`config.mk`:
```
export PLATFORM = ihp-sg13g2
export DESIGN_NAME = xor_checksum_stream
export DESIGN_NICKNAME = d
export VERILOG_FILES = /design/src/rtl/xor_pkg.sv /design/src/rtl/xor_reduce.sv /design/src/rtl/xor_checksum_stream.sv
export SDC_FILE = /design/constraint.sdc
export NUM_CORES = 1
export LEC_CHECK = 0
export BUFFER_PORTS_ARGS = -buffer_cell sg13g2_buf_2
export CAP_MARGIN = 0
export CELL_PAD_IN_SITES_DETAIL_PLACEMENT = 0
export CELL_PAD_IN_SITES_GLOBAL_PLACEMENT = 1
export CORE_MARGIN = 20
export CORE_UTILIZATION = 47
export CTS_CLUSTER_DIAMETER = 100
export DETAILED_ROUTE_END_ITERATION = 10
export PLACE_DENSITY_LB_ADDON = 0.1
export SETUP_SLACK_MARGIN = 0.2
export SLEW_MARGIN = 20
export SYNTH_ARGS = -nofsm -noshare
export SYNTH_HDL_FRONTEND = slang
export SYNTH_HIERARCHICAL = 1
export SYNTH_SLANG_ARGS = --single-unit
```
`constraint.sdc`:
```
create_clock -name clk -period 1.7 [get_ports clk]
set_clock_uncertainty 0.05 [all_clocks]
set_input_delay 0.34 -clock clk [delete_from_list [all_inputs] [get_ports clk]]
set_output_delay 0.34 -clock clk [all_outputs]
set_load 0.1 [all_outputs]
```
`src/rtl/xor_pkg.sv`:
```
// Shared definitions for the XOR checksum family.
//   state_e    : two-state handshake FSM encoding (ACCUM = collecting words,
//                HOLD = presenting a finished result)
//   len_width  : bit width needed to hold a beat count of 0..max_len
package xor_pkg;

  typedef enum logic {
    ST_ACCUM = 1'b0,
    ST_HOLD  = 1'b1
  } state_e;

  // A count saturating at max_len needs to represent max_len+1 distinct values.
  function automatic int len_width(input int max_len);
    return $clog2(max_len + 1);
  endfunction

endpackage

```
`src/rtl/xor_reduce.sv`:
```
// Combinational reduction-XOR of a WIDTH-bit word (even parity bit).
//   data   : word to reduce
//   parity : 1 when data has an odd number of set bits
// Kept as its own block so other parity checkers can reuse it; the reduction
// operator lets synthesis build a balanced XOR tree.
module xor_reduce #(
  parameter int WIDTH = 8
) (
  input  logic [WIDTH-1:0] data,
  output logic             parity
);

  assign parity = ^data;

endmodule

```
`src/rtl/xor_checksum_stream.sv`:
```
// Streaming XOR checksum: folds a packet of WIDTH-bit words (valid/ready
// input, in_last marks the final word) into one registered result carrying
// the XOR of all words, its parity, the saturating beat count and an overflow
// flag. The result is held with valid/ready backpressure; no new words are
// taken while a result is pending.
//   clk, rst_n               : clock, asynchronous active-low reset
//   in_valid/in_ready        : input word handshake
//   in_data, in_last         : input word and end-of-packet marker
//   out_valid/out_ready      : result handshake
//   out_xor, out_parity      : XOR of the packet, ^out_xor ^ ODD_PARITY
//   out_len, out_overflow    : beats accepted (saturating at MAX_LEN), and
//                              whether the packet exceeded MAX_LEN beats
module xor_checksum_stream
  import xor_pkg::*;
#(
  parameter int   WIDTH      = 8,
  parameter int   MAX_LEN    = 16,
  parameter bit   ODD_PARITY = 1'b0,
  localparam int  LW         = len_width(MAX_LEN)
) (
  input  logic             clk,
  input  logic             rst_n,
  input  logic             in_valid,
  output logic             in_ready,
  input  logic [WIDTH-1:0] in_data,
  input  logic             in_last,
  output logic             out_valid,
  input  logic             out_ready,
  output logic [WIDTH-1:0] out_xor,
  output logic             out_parity,
  output logic [LW-1:0]    out_len,
  output logic             out_overflow
);

  state_e           state_q, state_d;
  logic [WIDTH-1:0] acc_q;
  logic [LW-1:0]    cnt_q;
  logic             ovf_q;
  logic [WIDTH-1:0] out_xor_q;
  logic [LW-1:0]    out_len_q;
  logic             out_ovf_q;

  logic             in_fire;
  logic             out_fire;
  logic             cnt_at_max;
  logic [LW-1:0]    cnt_inc;
  logic             xor_parity;

  assign in_ready  = (state_q == ST_ACCUM);
  assign out_valid = (state_q == ST_HOLD);
  assign in_fire   = in_valid & in_ready;
  assign out_fire  = out_valid & out_ready;

  // A beat arriving while the count already sits at MAX_LEN is the one that
  // overflows; the count itself stays pinned there.
  assign cnt_at_max = (cnt_q == LW'(MAX_LEN));
  assign cnt_inc    = cnt_at_max ? cnt_q : cnt_q + LW'(1);

  // NOTE: every signal driven here gets a default first, so no path through
  // the block leaves it unassigned and no latch is inferred.
  always_comb begin
    state_d = state_q;
    unique case (state_q)
      ST_ACCUM: if (in_fire && in_last) state_d = ST_HOLD;
      ST_HOLD:  if (out_fire)           state_d = ST_ACCUM;
      default:                          state_d = ST_ACCUM;
    endcase
  end

  // NOTE: registers use non-blocking assignments so every flop samples the
  // pre-edge values, independent of statement order within the block.
  always_ff @(posedge clk or negedge rst_n) begin
    if (!rst_n) state_q <= ST_ACCUM;
    else        state_q <= state_d;
  end

  // NOTE: all datapath registers are reset, because an aborted packet must
  // leave no residue in the accumulator, count or held result.
  always_ff @(posedge clk or negedge rst_n) begin
    if (!rst_n) begin
      acc_q     <= '0;
      cnt_q     <= '0;
      ovf_q     <= 1'b0;
      out_xor_q <= '0;
      out_len_q <= '0;
      out_ovf_q <= 1'b0;
    end else if (in_fire) begin
      if (in_last) begin
        out_xor_q <= acc_q ^ in_data;
        out_len_q <= cnt_inc;
        out_ovf_q <= ovf_q | cnt_at_max;
        acc_q     <= '0;
        cnt_q     <= '0;
        ovf_q     <= 1'b0;
      end else begin
        acc_q <= acc_q ^ in_data;
        cnt_q <= cnt_inc;
        ovf_q <= ovf_q | cnt_at_max;
      end
    end
  end

  // Parity is derived from the held checksum register, so it is as stable as
  // out_xor and has no path from the input side.
  xor_reduce #(.WIDTH(WIDTH)) u_parity (
    .data   (out_xor_q),
    .parity (xor_parity)
  );

  assign out_xor      = out_xor_q;
  assign out_parity   = xor_parity ^ ODD_PARITY;
  assign out_len      = out_len_q;
  assign out_overflow = out_ovf_q;

endmodule

```
# Yosys cells after proc, flatten, opt, wreduce, memory -nomap -nowiden
# Cells that the tools add are included.
dict set report word_totals {
  ramBits 0
  memories 0
  output_inout_bits 17
  inputBits 13
  register_bits 29
  mem_bits_ro 0
  latch_bits 0
}
dict set report op_classes {
  n_addsub 1
  mux 7
  reduce_logical 3
  shifts 0
  bitwise 5
  div_mod_pow 0
  order_cmp 0
  n_eq_ne 1
  n_mul 0
}
# cell n
set op_table {}
lappend op_table {{$mux W5} 2}
lappend op_table {{$mux W8} 1}
lappend op_table {{$reduce_xor A8 Y1} 1}
lappend op_table {{$xor A8 B8 Y8} 1}
lappend op_table {{$add A5 B1 Y5 const B} 1}
lappend op_table {{$eq A5 B5 Y1 const B} 1}
lappend op_table {{$mux W1} 3}
lappend op_table {{$and A1 B1 Y1} 2}
lappend op_table {{$pmux W1 S2} 1}
lappend op_table {{$reduce_and A2 Y1} 1}
lappend op_table {{$logic_and A1 B1 Y1} 1}
lappend op_table {{$not A1 Y1} 1}
lappend op_table {{$or A1 B1 Y1} 1}

# Logic depth before layout (Yosys ltp)
# Gate-level depths: netlist of run 1.
dict set report depth {
  word_depth 5
  depth_mapped 5
  mapped_depth_nobuf 3
}

# Modules after synthesis
# The synthesis of run 1 kept the hierarchy.
# module area_each_um2 cells_each instances
set modules_own_cells {}
lappend modules_own_cells {xor_checksum_stream 2523.8 151 1}
lappend modules_own_cells {xor_reduce 101.6 7 1}

# Least setup slack after synthesis of run 1
# OpenSTA, ideal clock, no wires.
dict set report synth_timing {
  path_kind {register to output}
  startpoint {reg out_xor_q[4], in the netlist out_xor[4]}
  endpoint {out out_parity}
  path_buffers 0
  stages_incl_launch_ff 4
  t_required_ns 1.310
  slack_ns -0.141
  arrival_ns 1.451
  cell_sequence {dfrbpq_1 xor2_1 xnor2_1 xnor2_1}
}
dict set report synth_via {
  elab_chain_cells 1
}
# element line
set synth_lines {}
lappend synth_lines {{start: declaration} xor_checksum_stream.sv:39} ;# logic [WIDTH-1:0] out_xor_q;
lappend synth_lines {{start signal: assignment} xor_checksum_stream.sv:89} ;# out_xor_q <= acc_q ^ in_data;
lappend synth_lines {{$reduce_xor A8 Y1} xor_reduce.sv:13} ;# assign parity = ^data;
lappend synth_lines {{end: declaration} xor_checksum_stream.sv:30} ;# output logic out_parity,
# Every way passes these cells.

# Final worst setup path of run 1
dict set report layout_timing {
  startpoint {reg out_xor_q[6], in the netlist out_xor[6]}
  endpoint {out out_parity}
}
# The elaborated chain is that of the path after synthesis.

==> results of run 1 <==
-- report_power, final --
part / switching [mW] / internal [mW]
clock: 0.171 / 0.225
combinational: 0.849 / 0.297
sequential: 0.131 / 1.25
total: 1.15 / 1.77
-- registers in the layout, indices dropped and copies added (netlist names) --
signal	cells
acc_q	8
cnt_q	5
out_len	5
out_overflow	1
out_valid	1
out_xor	8
ovf_q	1
-- stage by stage --
step / instance area [um2] / utilization (%)
detailed placement: 2940 / 54.9
global route: 3110 / 58.2
CTS: 3110 / 58.2
finish: 3110 / 58.2
global placement: 2940 / 54.9
floorplan: 2640 / -
-- area by class of cell --
cell class	instances	share of cell area, %
clock buffers	13	5.13
multi-input cells	120	35.8
clock inverters	3	0.525
repair buffers	44	12.1
inverters	2	0.350
flip-flops and latches	29	46.1
-- synth_stat cells --
master	number	share of area (%)
nand2b_1	1	0.35
a21oi_1	9	3.1
nor4_1	1	0.41
a21o_1	1	0.48
xnor2_1	6	3.3
nand2_1	28	7.7
nor2_1	11	3.0
xor2_1	4	2.2
a22oi_1	2	0.83
buf_4	3	1.7
inv_1	2	0.41
or4_1	2	1.1
nand4_1	1	0.41
nand2b_2	1	0.55
buf_2	4	1.4
o21ai_1	25	8.6
nand3b_1	4	1.9
nand3_1	3	1.0
dfrbpq_1	29	54
nor2b_1	21	7.3
-- worst max-delay path, cell delays in order, from the launching register on --
cell      delay (ps)
dfrbpq_2         200
xnor2_1          120
xnor2_1          130
xnor2_1          110
buf_2            230
-- final timing paths --
| check | end | cells past startpoint | slack, ps | start |
|---|---|---|---|---|
| max in group asynchronous | out_xor[3]$_DFFE_PN0P_ | 3 | 900 | rst_n |
| worst max register to register | out_xor[2]$_DFFE_PN0P_ | 5 | 680 | out_valid$_DFF_PN0_ |
| min in group asynchronous | acc_q[5]$_DFFE_PN0P_ | 1 | 300 | rst_n |
| worst min register to register | out_len[1]$_DFFE_PN0P_ | 2 | 240 | out_len[1]$_DFFE_PN0P_ |
| worst min-delay path | out_valid$_DFF_PN0_ | 2 | 210 | out_ready |
| worst max-delay path | out_parity | 4 | 300 | out_xor[6]$_DFFE_PN0P_ |
-- layer usage --
metal	routed length, um	vias to the layer above	global-route usage, %
Metal2	2610	540	15.3
Metal3	2100	13	8.38
Metal5	0	-	0
Metal4	63	0	0
Metal1	-	655	-
-- logic make-up after synthesis --
family / after synthesis / synth area share (%)
DFF: 29 / 54.1
xor gates and xnor gates: 10 / 5.53
and+or+nand+nor: 73 / 23.8
AOI/OAI and AO/OA: 37 / 13.1
buffers and inverters: 9 / 3.46
==> flow_summary_export.csv, run 1 <==
group,metric,value,unit
routing,wl,4.78,mm
pwr,power_density,940,nW/um2
grt,grt_max_degree,9,
synth,synth-warning-count,4,
finish,layout_commonest_cell,"buf_2",
clock_tree,numClockSinks,29,
grt,antenna_found_initial,0,
pwr,max-vdd-ir-drop,4550,uV
clock_tree,cts_resized,0,
finish,area_growth,18.5,%
die,die_x,115,um
synth,syn_nets,171,
clock_tree,htreeDepth,3,
sta,worst-slew-pin-transition,240,ps
job,drv_cap,0,
routing,routedWlPerCell,22.6,um
worst_setup_path,cp_max_fo,3,
min_path,hold_class,"primary input to flop",
outcome,status,"completed",
worst_setup_path,cp-end-kind,"output port",
synth,syn-instance-count,158,
sta,finalCritPeriodShare,82.6,%
sta,rsz0062_at_grt,"no",
grt,grt_pass1_vias,1271,
synth,syn_area_per_cell,16.6,um2
die,io_pins,30,
die,rows,19,
clock_tree,clock_latency,220,ps
synth,netlist_area,2630,um2
die,core_region_area,5340,um2
place,gp_congestion,0.494,
routing,drt_iter0_drc,70,
synth,seq_area_frac_synth,54.1,%
die,dieHeight,115,um
sta,slew_viol_final,0,
worst_setup_path,crit_path_start_kind,"flop",
finish,insertedDiodeCount,0,
finish,layout.nets,219,
place,dp_cells,195,
sta,period_needed,1400,ps
synth,ys_types,20,
worst_setup_path,crit_arrival,1010,ps
clock_tree,clk_pin_slew,40,ps
die,die-area,13200,um2
sta,final_hold_viol_count,0,
place,dp.final_hpwl,3.69,mm
pwr,power.total,2.92,mW
pwr,p_leak,154,nW
place,pre_cts_slack,475,ps
sta,maxSlewHeadroom,90.4,%
place,io_buffers,29,
sta,fin_hold_ws,207,ps
sta,timing.final.ws_setup,296,ps
die,start_util,49.1,%
sta,max_freq,712,MHz
finish,mostFrequentLayoutCells,"buf_2 (31), nand2_1 (28), o21ai_1 (25)",
finish,final_cells,211,
grt,grt_usage,5.69,%
clock_tree,cts_hold_buffers,0,
routing,drc,0,
clock_tree,cts_buffers,9,
worst_setup_path,required,1310,ps
routing,dr.pass1.iters,4,
sta,setup_viol,0,
die,taps,0,
finish,fill_cells,301,
grt,grt_pass1_wl,7.77,mm
finish,drive_gt1_share,23.2,%
synth,synth-seq-cells,29,
finish,regArea,1440,um2
grt,grt_overflow_total,0,
clock_tree,cts_tree,"built",
routing,viasPerCell,5.73,
clock_tree,cts-root-buf,"buf_4",
worst_setup_path,crit_type,"flop to output port",
clock_tree,clk_path_buf_depth,2,
routing,vias,1208,
sta,drv_fanout,0,
finish,multiInputGateArea,1110,um2
clock_tree,postCtsSetupRepairBufs,0,
sta,tns,0,ps
routing,detail-route-antenna-nets,0,
Power figures use the tool's default switching activity.
==> inputs of run 2 (changes only) <==
--- a/config.mk
+++ b/config.mk
@@ -10,7 +10,7 @@
 export CELL_PAD_IN_SITES_DETAIL_PLACEMENT = 0
 export CELL_PAD_IN_SITES_GLOBAL_PLACEMENT = 1
 export CORE_MARGIN = 20
-export CORE_UTILIZATION = 47
+export CORE_UTILIZATION = 43
 export CTS_CLUSTER_DIAMETER = 100
 export DETAILED_ROUTE_END_ITERATION = 10
 export PLACE_DENSITY_LB_ADDON = 0.1
==> constraint.sdc (replaced) <==
create_clock -name clk -period 1.47 [get_ports clk]
set_clock_uncertainty 0.05 [all_clocks]
set_input_delay 0.294 -clock clk [delete_from_list [all_inputs] [get_ports clk]]
set_output_delay 0.294 -clock clk [all_outputs]
set_load 0.1 [all_outputs]
==> flow_summary_export.csv, run 2 (same netlist as run 1, synthesis figures left out) <==
group,metric,value,unit
outcome,status,"completed",
worst_setup_path,reg2reg_depth,3,
clock_tree,cts_tree,"built",
place,pre_cts_slack,284,ps
die,core_region_area,5580,um2
place,dp.final_hpwl,3.72,mm
worst_setup_path,crit_arrival,910,ps
pwr,power_density,1100,nW/um2
worst_setup_path,r2r-start,"out_valid$_DFF_PN0_",
routing,routedWlPerCell,22.7,um
clock_tree,cts_hold_buffers,0,
sta,drv_fanout,0,
sta,setup_viol,0,
die,io_pins,30,
finish,utilization,56.8,%
worst_setup_path,crit_path_end,"out_parity",
place,io_buffers,29,
finish,area_growth,20.7,%
worst_setup_path,crit_chain,"xnor2_1 -> xnor2_1 -> xnor2_1 -> buf_8",
worst_setup_path,critPathSlowestCell,"dfrbpq_2",
finish,fill_cells,324,
worst_setup_path,required,1130,ps
finish,layout.nets,226,
routing,detail-route-antenna-nets,0,
finish,drive_gt1_share,22.6,%
job,drv_cap,0,
worst_setup_path,cp_max_fo,2,
routing,wl,4.93,mm
routing,viasPerCell,5.70,
grt,grt_use_metal2,13.2,%
die,dieHeight,118,um
finish,multiInputGateArea,1110,um2
place,gp_congestion,0.505,
routing,vias,1237,
worst_setup_path,crit_family,"XOR/XNOR gates",
sta,finalCritPeriodShare,85.4,%
worst_setup_path,path_depth,4,
clock_tree,htreeDepth,3,
sta,final_hold_viol_count,0,
clock_tree,clock_latency,220,ps
worst_setup_path,crit_type,"flop to output port",
worst_setup_path,cpPeakStageDelay,190,ps
clock_tree,clk_pin_slew,40,ps
sta,max_freq,796,MHz
sta,timing.final.ws_setup,214,ps
grt,grt_overflow_total,0,
sta,period_needed,1260,ps
grt,busiest_layer,"Metal2",
die,die-area,14000,um2
grt,use_metal4,0,%
worst_setup_path,cp-end-kind,"output port",
grt,grt_usage,5.21,%
worst_setup_path,path_common_cell,"xnor2_1",
grt,metal3_usage,8.26,%
finish,insertedDiodeCount,0,
die,taps,0,
die,die_x,118,um
sta,tns,0,ps
grt,grt_max_degree,9,
grt,antenna_found_initial,0,
grt,grt_pass1_vias,1266,
finish,layout_commonest_cell,"buf_2",
place,dp_cells,195,
sta,rsz0062_at_grt,"yes",
sta,maxSlewHeadroom,88.4,%
finish,regArea,1440,um2
worst_setup_path,regToRegSetupSlack,460,ps
worst_setup_path,critPathLaunch,"out_xor[7]$_DFFE_PN0P_",
finish,final_cells,217,
clock_tree,cts_buffers,9,
min_path,hold_class,"primary input to flop",
routing,drt_iter0_drc,41,
die,rows,19,
pwr,p_leak,165,nW
sta,worst-slew-pin-transition,290,ps
pwr,max-vdd-ir-drop,12400,uV
worst_setup_path,crit_path_start_kind,"flop",
clock_tree,cts-root-buf,"buf_4",
routing,dr.pass1.iters,4,
grt,grt_pass1_wl,7.88,mm
routing,drc,0,
sta,slew_viol_final,0,
clock_tree,clk_path_buf_depth,2,
die,start_util,47.0,%
pwr,power.total,3.50,mW
worst_setup_path,rr_endpoint,"out_xor[6]$_DFFE_PN0P_",
worst_setup_path,critical_path_buf_inv_count,1,
finish,mostFrequentLayoutCells,"buf_2 (29), nand2_1 (28), o21ai_1 (25)",
clock_tree,numClockSinks,29,
## run 2: area by class of cell
class	instances	area share (%)
clock buffer	12	4.81
sequential	29	45.3
timing repair buffer	51	13.9
multi-input combinational	120	35.1
clock inverter	3	0.515
inverter	2	0.401
## run 2: worst min path at each step
stage | endpoint | startpoint | slack [ps] | cells after the start
CTS | out_valid$_DFF_PN0_ | out_ready | 150 | 2
floorplan | ovf_q$_DFFE_PN0P_ | ovf_q$_DFFE_PN0P_ | 210 | 2
global placement | out_len[1]$_DFFE_PN0P_ | out_len[1]$_DFFE_PN0P_ | 220 | 2
finish | out_valid$_DFF_PN0_ | out_ready | 160 | 2
global route | out_valid$_DFF_PN0_ | out_ready | 150 | 2
detailed placement | out_len[1]$_DFFE_PN0P_ | out_len[1]$_DFFE_PN0P_ | 230 | 2
## run 2: worst reg2reg max path, delay by kind of cell, from the launching register on
kind | cells | stage delay [ps]
and+or+nand+nor | 1 | 300
AOI/OAI and AO/OA | 1 | 120
buffers and inverters | 1 | 200
DFF | 1 | 210
## run 2: metrics by stage
stage	instance area, um2	hold slack (ps)
after floorplan	2640	213
after global placement	2940	222
after detailed placement	2940	226
after CTS	3150	153
after global routing	3170	147
final	3170	161
## run 2: timing repair
item	CTS	global route
setup endpoints to repair	1	1
setup buffers	4	3
pin swaps	4	4
resized for setup	2	0
cloned	0	0
## run 2: power by group
group | switching [mW] | internal [mW]
sequential | 0.147 | 1.45
clock | 0.199 | 0.252
combinational | 1.01 | 0.440
## run 2: layer usage
| metal | vias to the layer above | wire [um] |
|---|---|---|
| Metal1 | 672 | - |
| Metal2 | 544 | 2690 |
| Metal3 | 21 | 2150 |
| Metal4 | 0 | 86 |
| Metal5 | - | 0 |
==> inputs of run 3 (changes only) <==
--- a/config.mk
+++ b/config.mk
@@ -7,10 +7,10 @@
 export LEC_CHECK = 0
 export BUFFER_PORTS_ARGS = -buffer_cell sg13g2_buf_2
 export CAP_MARGIN = 0
-export CELL_PAD_IN_SITES_DETAIL_PLACEMENT = 0
-export CELL_PAD_IN_SITES_GLOBAL_PLACEMENT = 1
+export CELL_PAD_IN_SITES_DETAIL_PLACEMENT = 2
+export CELL_PAD_IN_SITES_GLOBAL_PLACEMENT = 2
 export CORE_MARGIN = 20
-export CORE_UTILIZATION = 43
+export CORE_UTILIZATION = 36
 export CTS_CLUSTER_DIAMETER = 100
 export DETAILED_ROUTE_END_ITERATION = 10
 export PLACE_DENSITY_LB_ADDON = 0.1
==> flow_summary_export.csv, run 3 (same netlist as run 1, synthesis figures left out) <==
group,metric,value,unit
worst_setup_path,required,1130,ps
clock_tree,cts-root-buf,"buf_4",
finish,area_growth,21.1,%
finish,final_cells,216,
routing,drt_iter0_drc,63,
pwr,max-vdd-ir-drop,3900,uV
place,dp.final_hpwl,4.36,mm
die,die-area,15700,um2
finish,design_area,3180,um2
clock_tree,clock_latency,220,ps
routing,wl_metal3,2.38,mm
finish,fill_cells,460,
worst_setup_path,cp-end-kind,"output port",
routing,dr.pass1.iters,4,
sta,slew_viol_final,0,
pwr,p_leak,231,nW
die,die_x,125,um
pwr,clkPwrFrac,13.4,%
grt,grt_max_degree,9,
grt,grt_usage,5.34,%
clock_tree,cts_tree,"built",
pwr,power_density,1110,nW/um2
routing,viasPerCell,5.80,
place,io_buffers,29,
clock_tree,cts_buffers,9,
routing,detail-route-antenna-nets,0,
place,pre_cts_slack,299,ps
finish,layout.nets,224,
worst_setup_path,crit_type,"flop to output port",
pwr,combPwrFrac,41.3,%
sta,drv_fanout,0,
finish,insertedDiodeCount,0,
sta,tns,0,ps
sta,finalCritPeriodShare,86.7,%
worst_setup_path,reg2reg_depth,4,
worst_setup_path,cp_max_fo,2,
clock_tree,clk_path_buf_depth,2,
routing,drc,0,
sta,period_needed,1270,ps
min_path,hold_class,"primary input to flop",
grt,grt_pass1_vias,1377,
finish,drive_gt1_share,23.6,%
sta,max_freq,785,MHz
place,dp_cells,196,
place,place_area,2960,um2
sta,maxSlewHeadroom,90.9,%
die,taps,0,
place,gp_congestion,0.508,
finish,mostFrequentLayoutCells,"buf_2 (30), nand2_1 (28), o21ai_1 (25)",
sta,rsz0062_at_grt,"yes",
routing,routedWlPerCell,26.6,um
sta,worst-slew-pin-transition,229,ps
die,rows,21,
die,dieHeight,125,um
worst_setup_path,crit_arrival,930,ps
finish,layout_commonest_cell,"buf_2",
routing,wl,5.75,mm
routing,drt-metal2-wl,3.31,mm
grt,antenna_found_initial,0,
outcome,status,"completed",
sta,timing.final.ws_setup,196,ps
clock_tree,numClockSinks,29,
min_path,hold_depth,2,
pwr,p_sw,1.39,mW
pwr,power_frac_seq,45.3,%
clock_tree,htreeDepth,3,
sta,setup_viol,0,
worst_setup_path,crit_path_start_kind,"flop",
job,drv_cap,0,
grt,grt_pass1_wl,9.24,mm
routing,vias,1252,
pwr,power.total,3.53,mW
sta,final_hold_viol_count,0,
die,io_pins,30,
clock_tree,cts_hold_buffers,0,
grt,grt_overflow_total,0,
die,start_util,38.9,%
routing,wl_metal4,70,um
pwr,intPower,2.14,mW
clock_tree,clk_pin_slew,40,ps
die,core_region_area,6740,um2
pwr,sw_frac_of_total,39.3,%
run 3: stage by stage:
stage,hold WS [ps],util (%)
finish,164,47.2
global route,148,47.2
CTS,154,47.2
detailed placement,228,43.9
global placement,222,43.9
floorplan,213,-
run 3: metal layers:
| metal | GRT usage [%] | up-vias | share of wire (%) |
|---|---|---|---|
| Metal1 | - | 663 | - |
| Metal2 | 14.4 | 578 | 57 |
| Metal3 | 7.80 | 11 | 41 |
| Metal4 | 0 | 0 | 1.2 |
| Metal5 | 0 | - | 0 |
run 3: worst paths after layout:
check,from,to,slack [ps]
max,out_xor[7]$_DFFE_PN0P_,out_parity,200
min,out_ready,out_valid$_DFF_PN0_,160
max reg2reg,out_valid$_DFF_PN0_,out_len[3]$_DFFE_PN0P_,470
min reg2reg,out_len[2]$_DFFE_PN0P_,out_len[2]$_DFFE_PN0P_,240
max in group asynchronous,rst_n,out_xor[1]$_DFFE_PN0P_,850
min in group asynchronous,rst_n,out_valid$_DFF_PN0_,280
run 3: repair_timing:
action / 4_1_cts / 5_1_grt
setup buffers: 4 / 0
setup endpoints to repair: 1 / 1
gates resized for setup: 2 / 0
pin swaps: 5 / 0
cloned: 0 / 0
run 3: power groups by stage:
stage	Sequential (mW)	Clock [mW]	Combinational, mW
finish	1.60	0.473	1.46
floorplan	2.05	0	0.529
CTS	1.60	0.488	1.48
global route	1.63	0.520	1.55
detailed placement	1.62	0	1.36
global placement	1.60	0	1.33
run 3: area by class of cell:
cell class / instances / area, um2 / share of cell area (%)
Sequential cell: 29 / 1440 / 45.1
Multi-Input combinational cell: 120 / 1110 / 35.0
Timing Repair Buffer: 49 / 443 / 13.9
Clock buffer: 13 / 160 / 5.02
Clock inverter: 3 / 16.3 / 0.513
Inverter: 2 / 12.7 / 0.399
run 3: critical path, stage by stage (launching register included):
cell and delay, ps:
dfrbpq_2 200, xnor2_1 120, xnor2_1 120, xnor2_1 130
buf_8 140
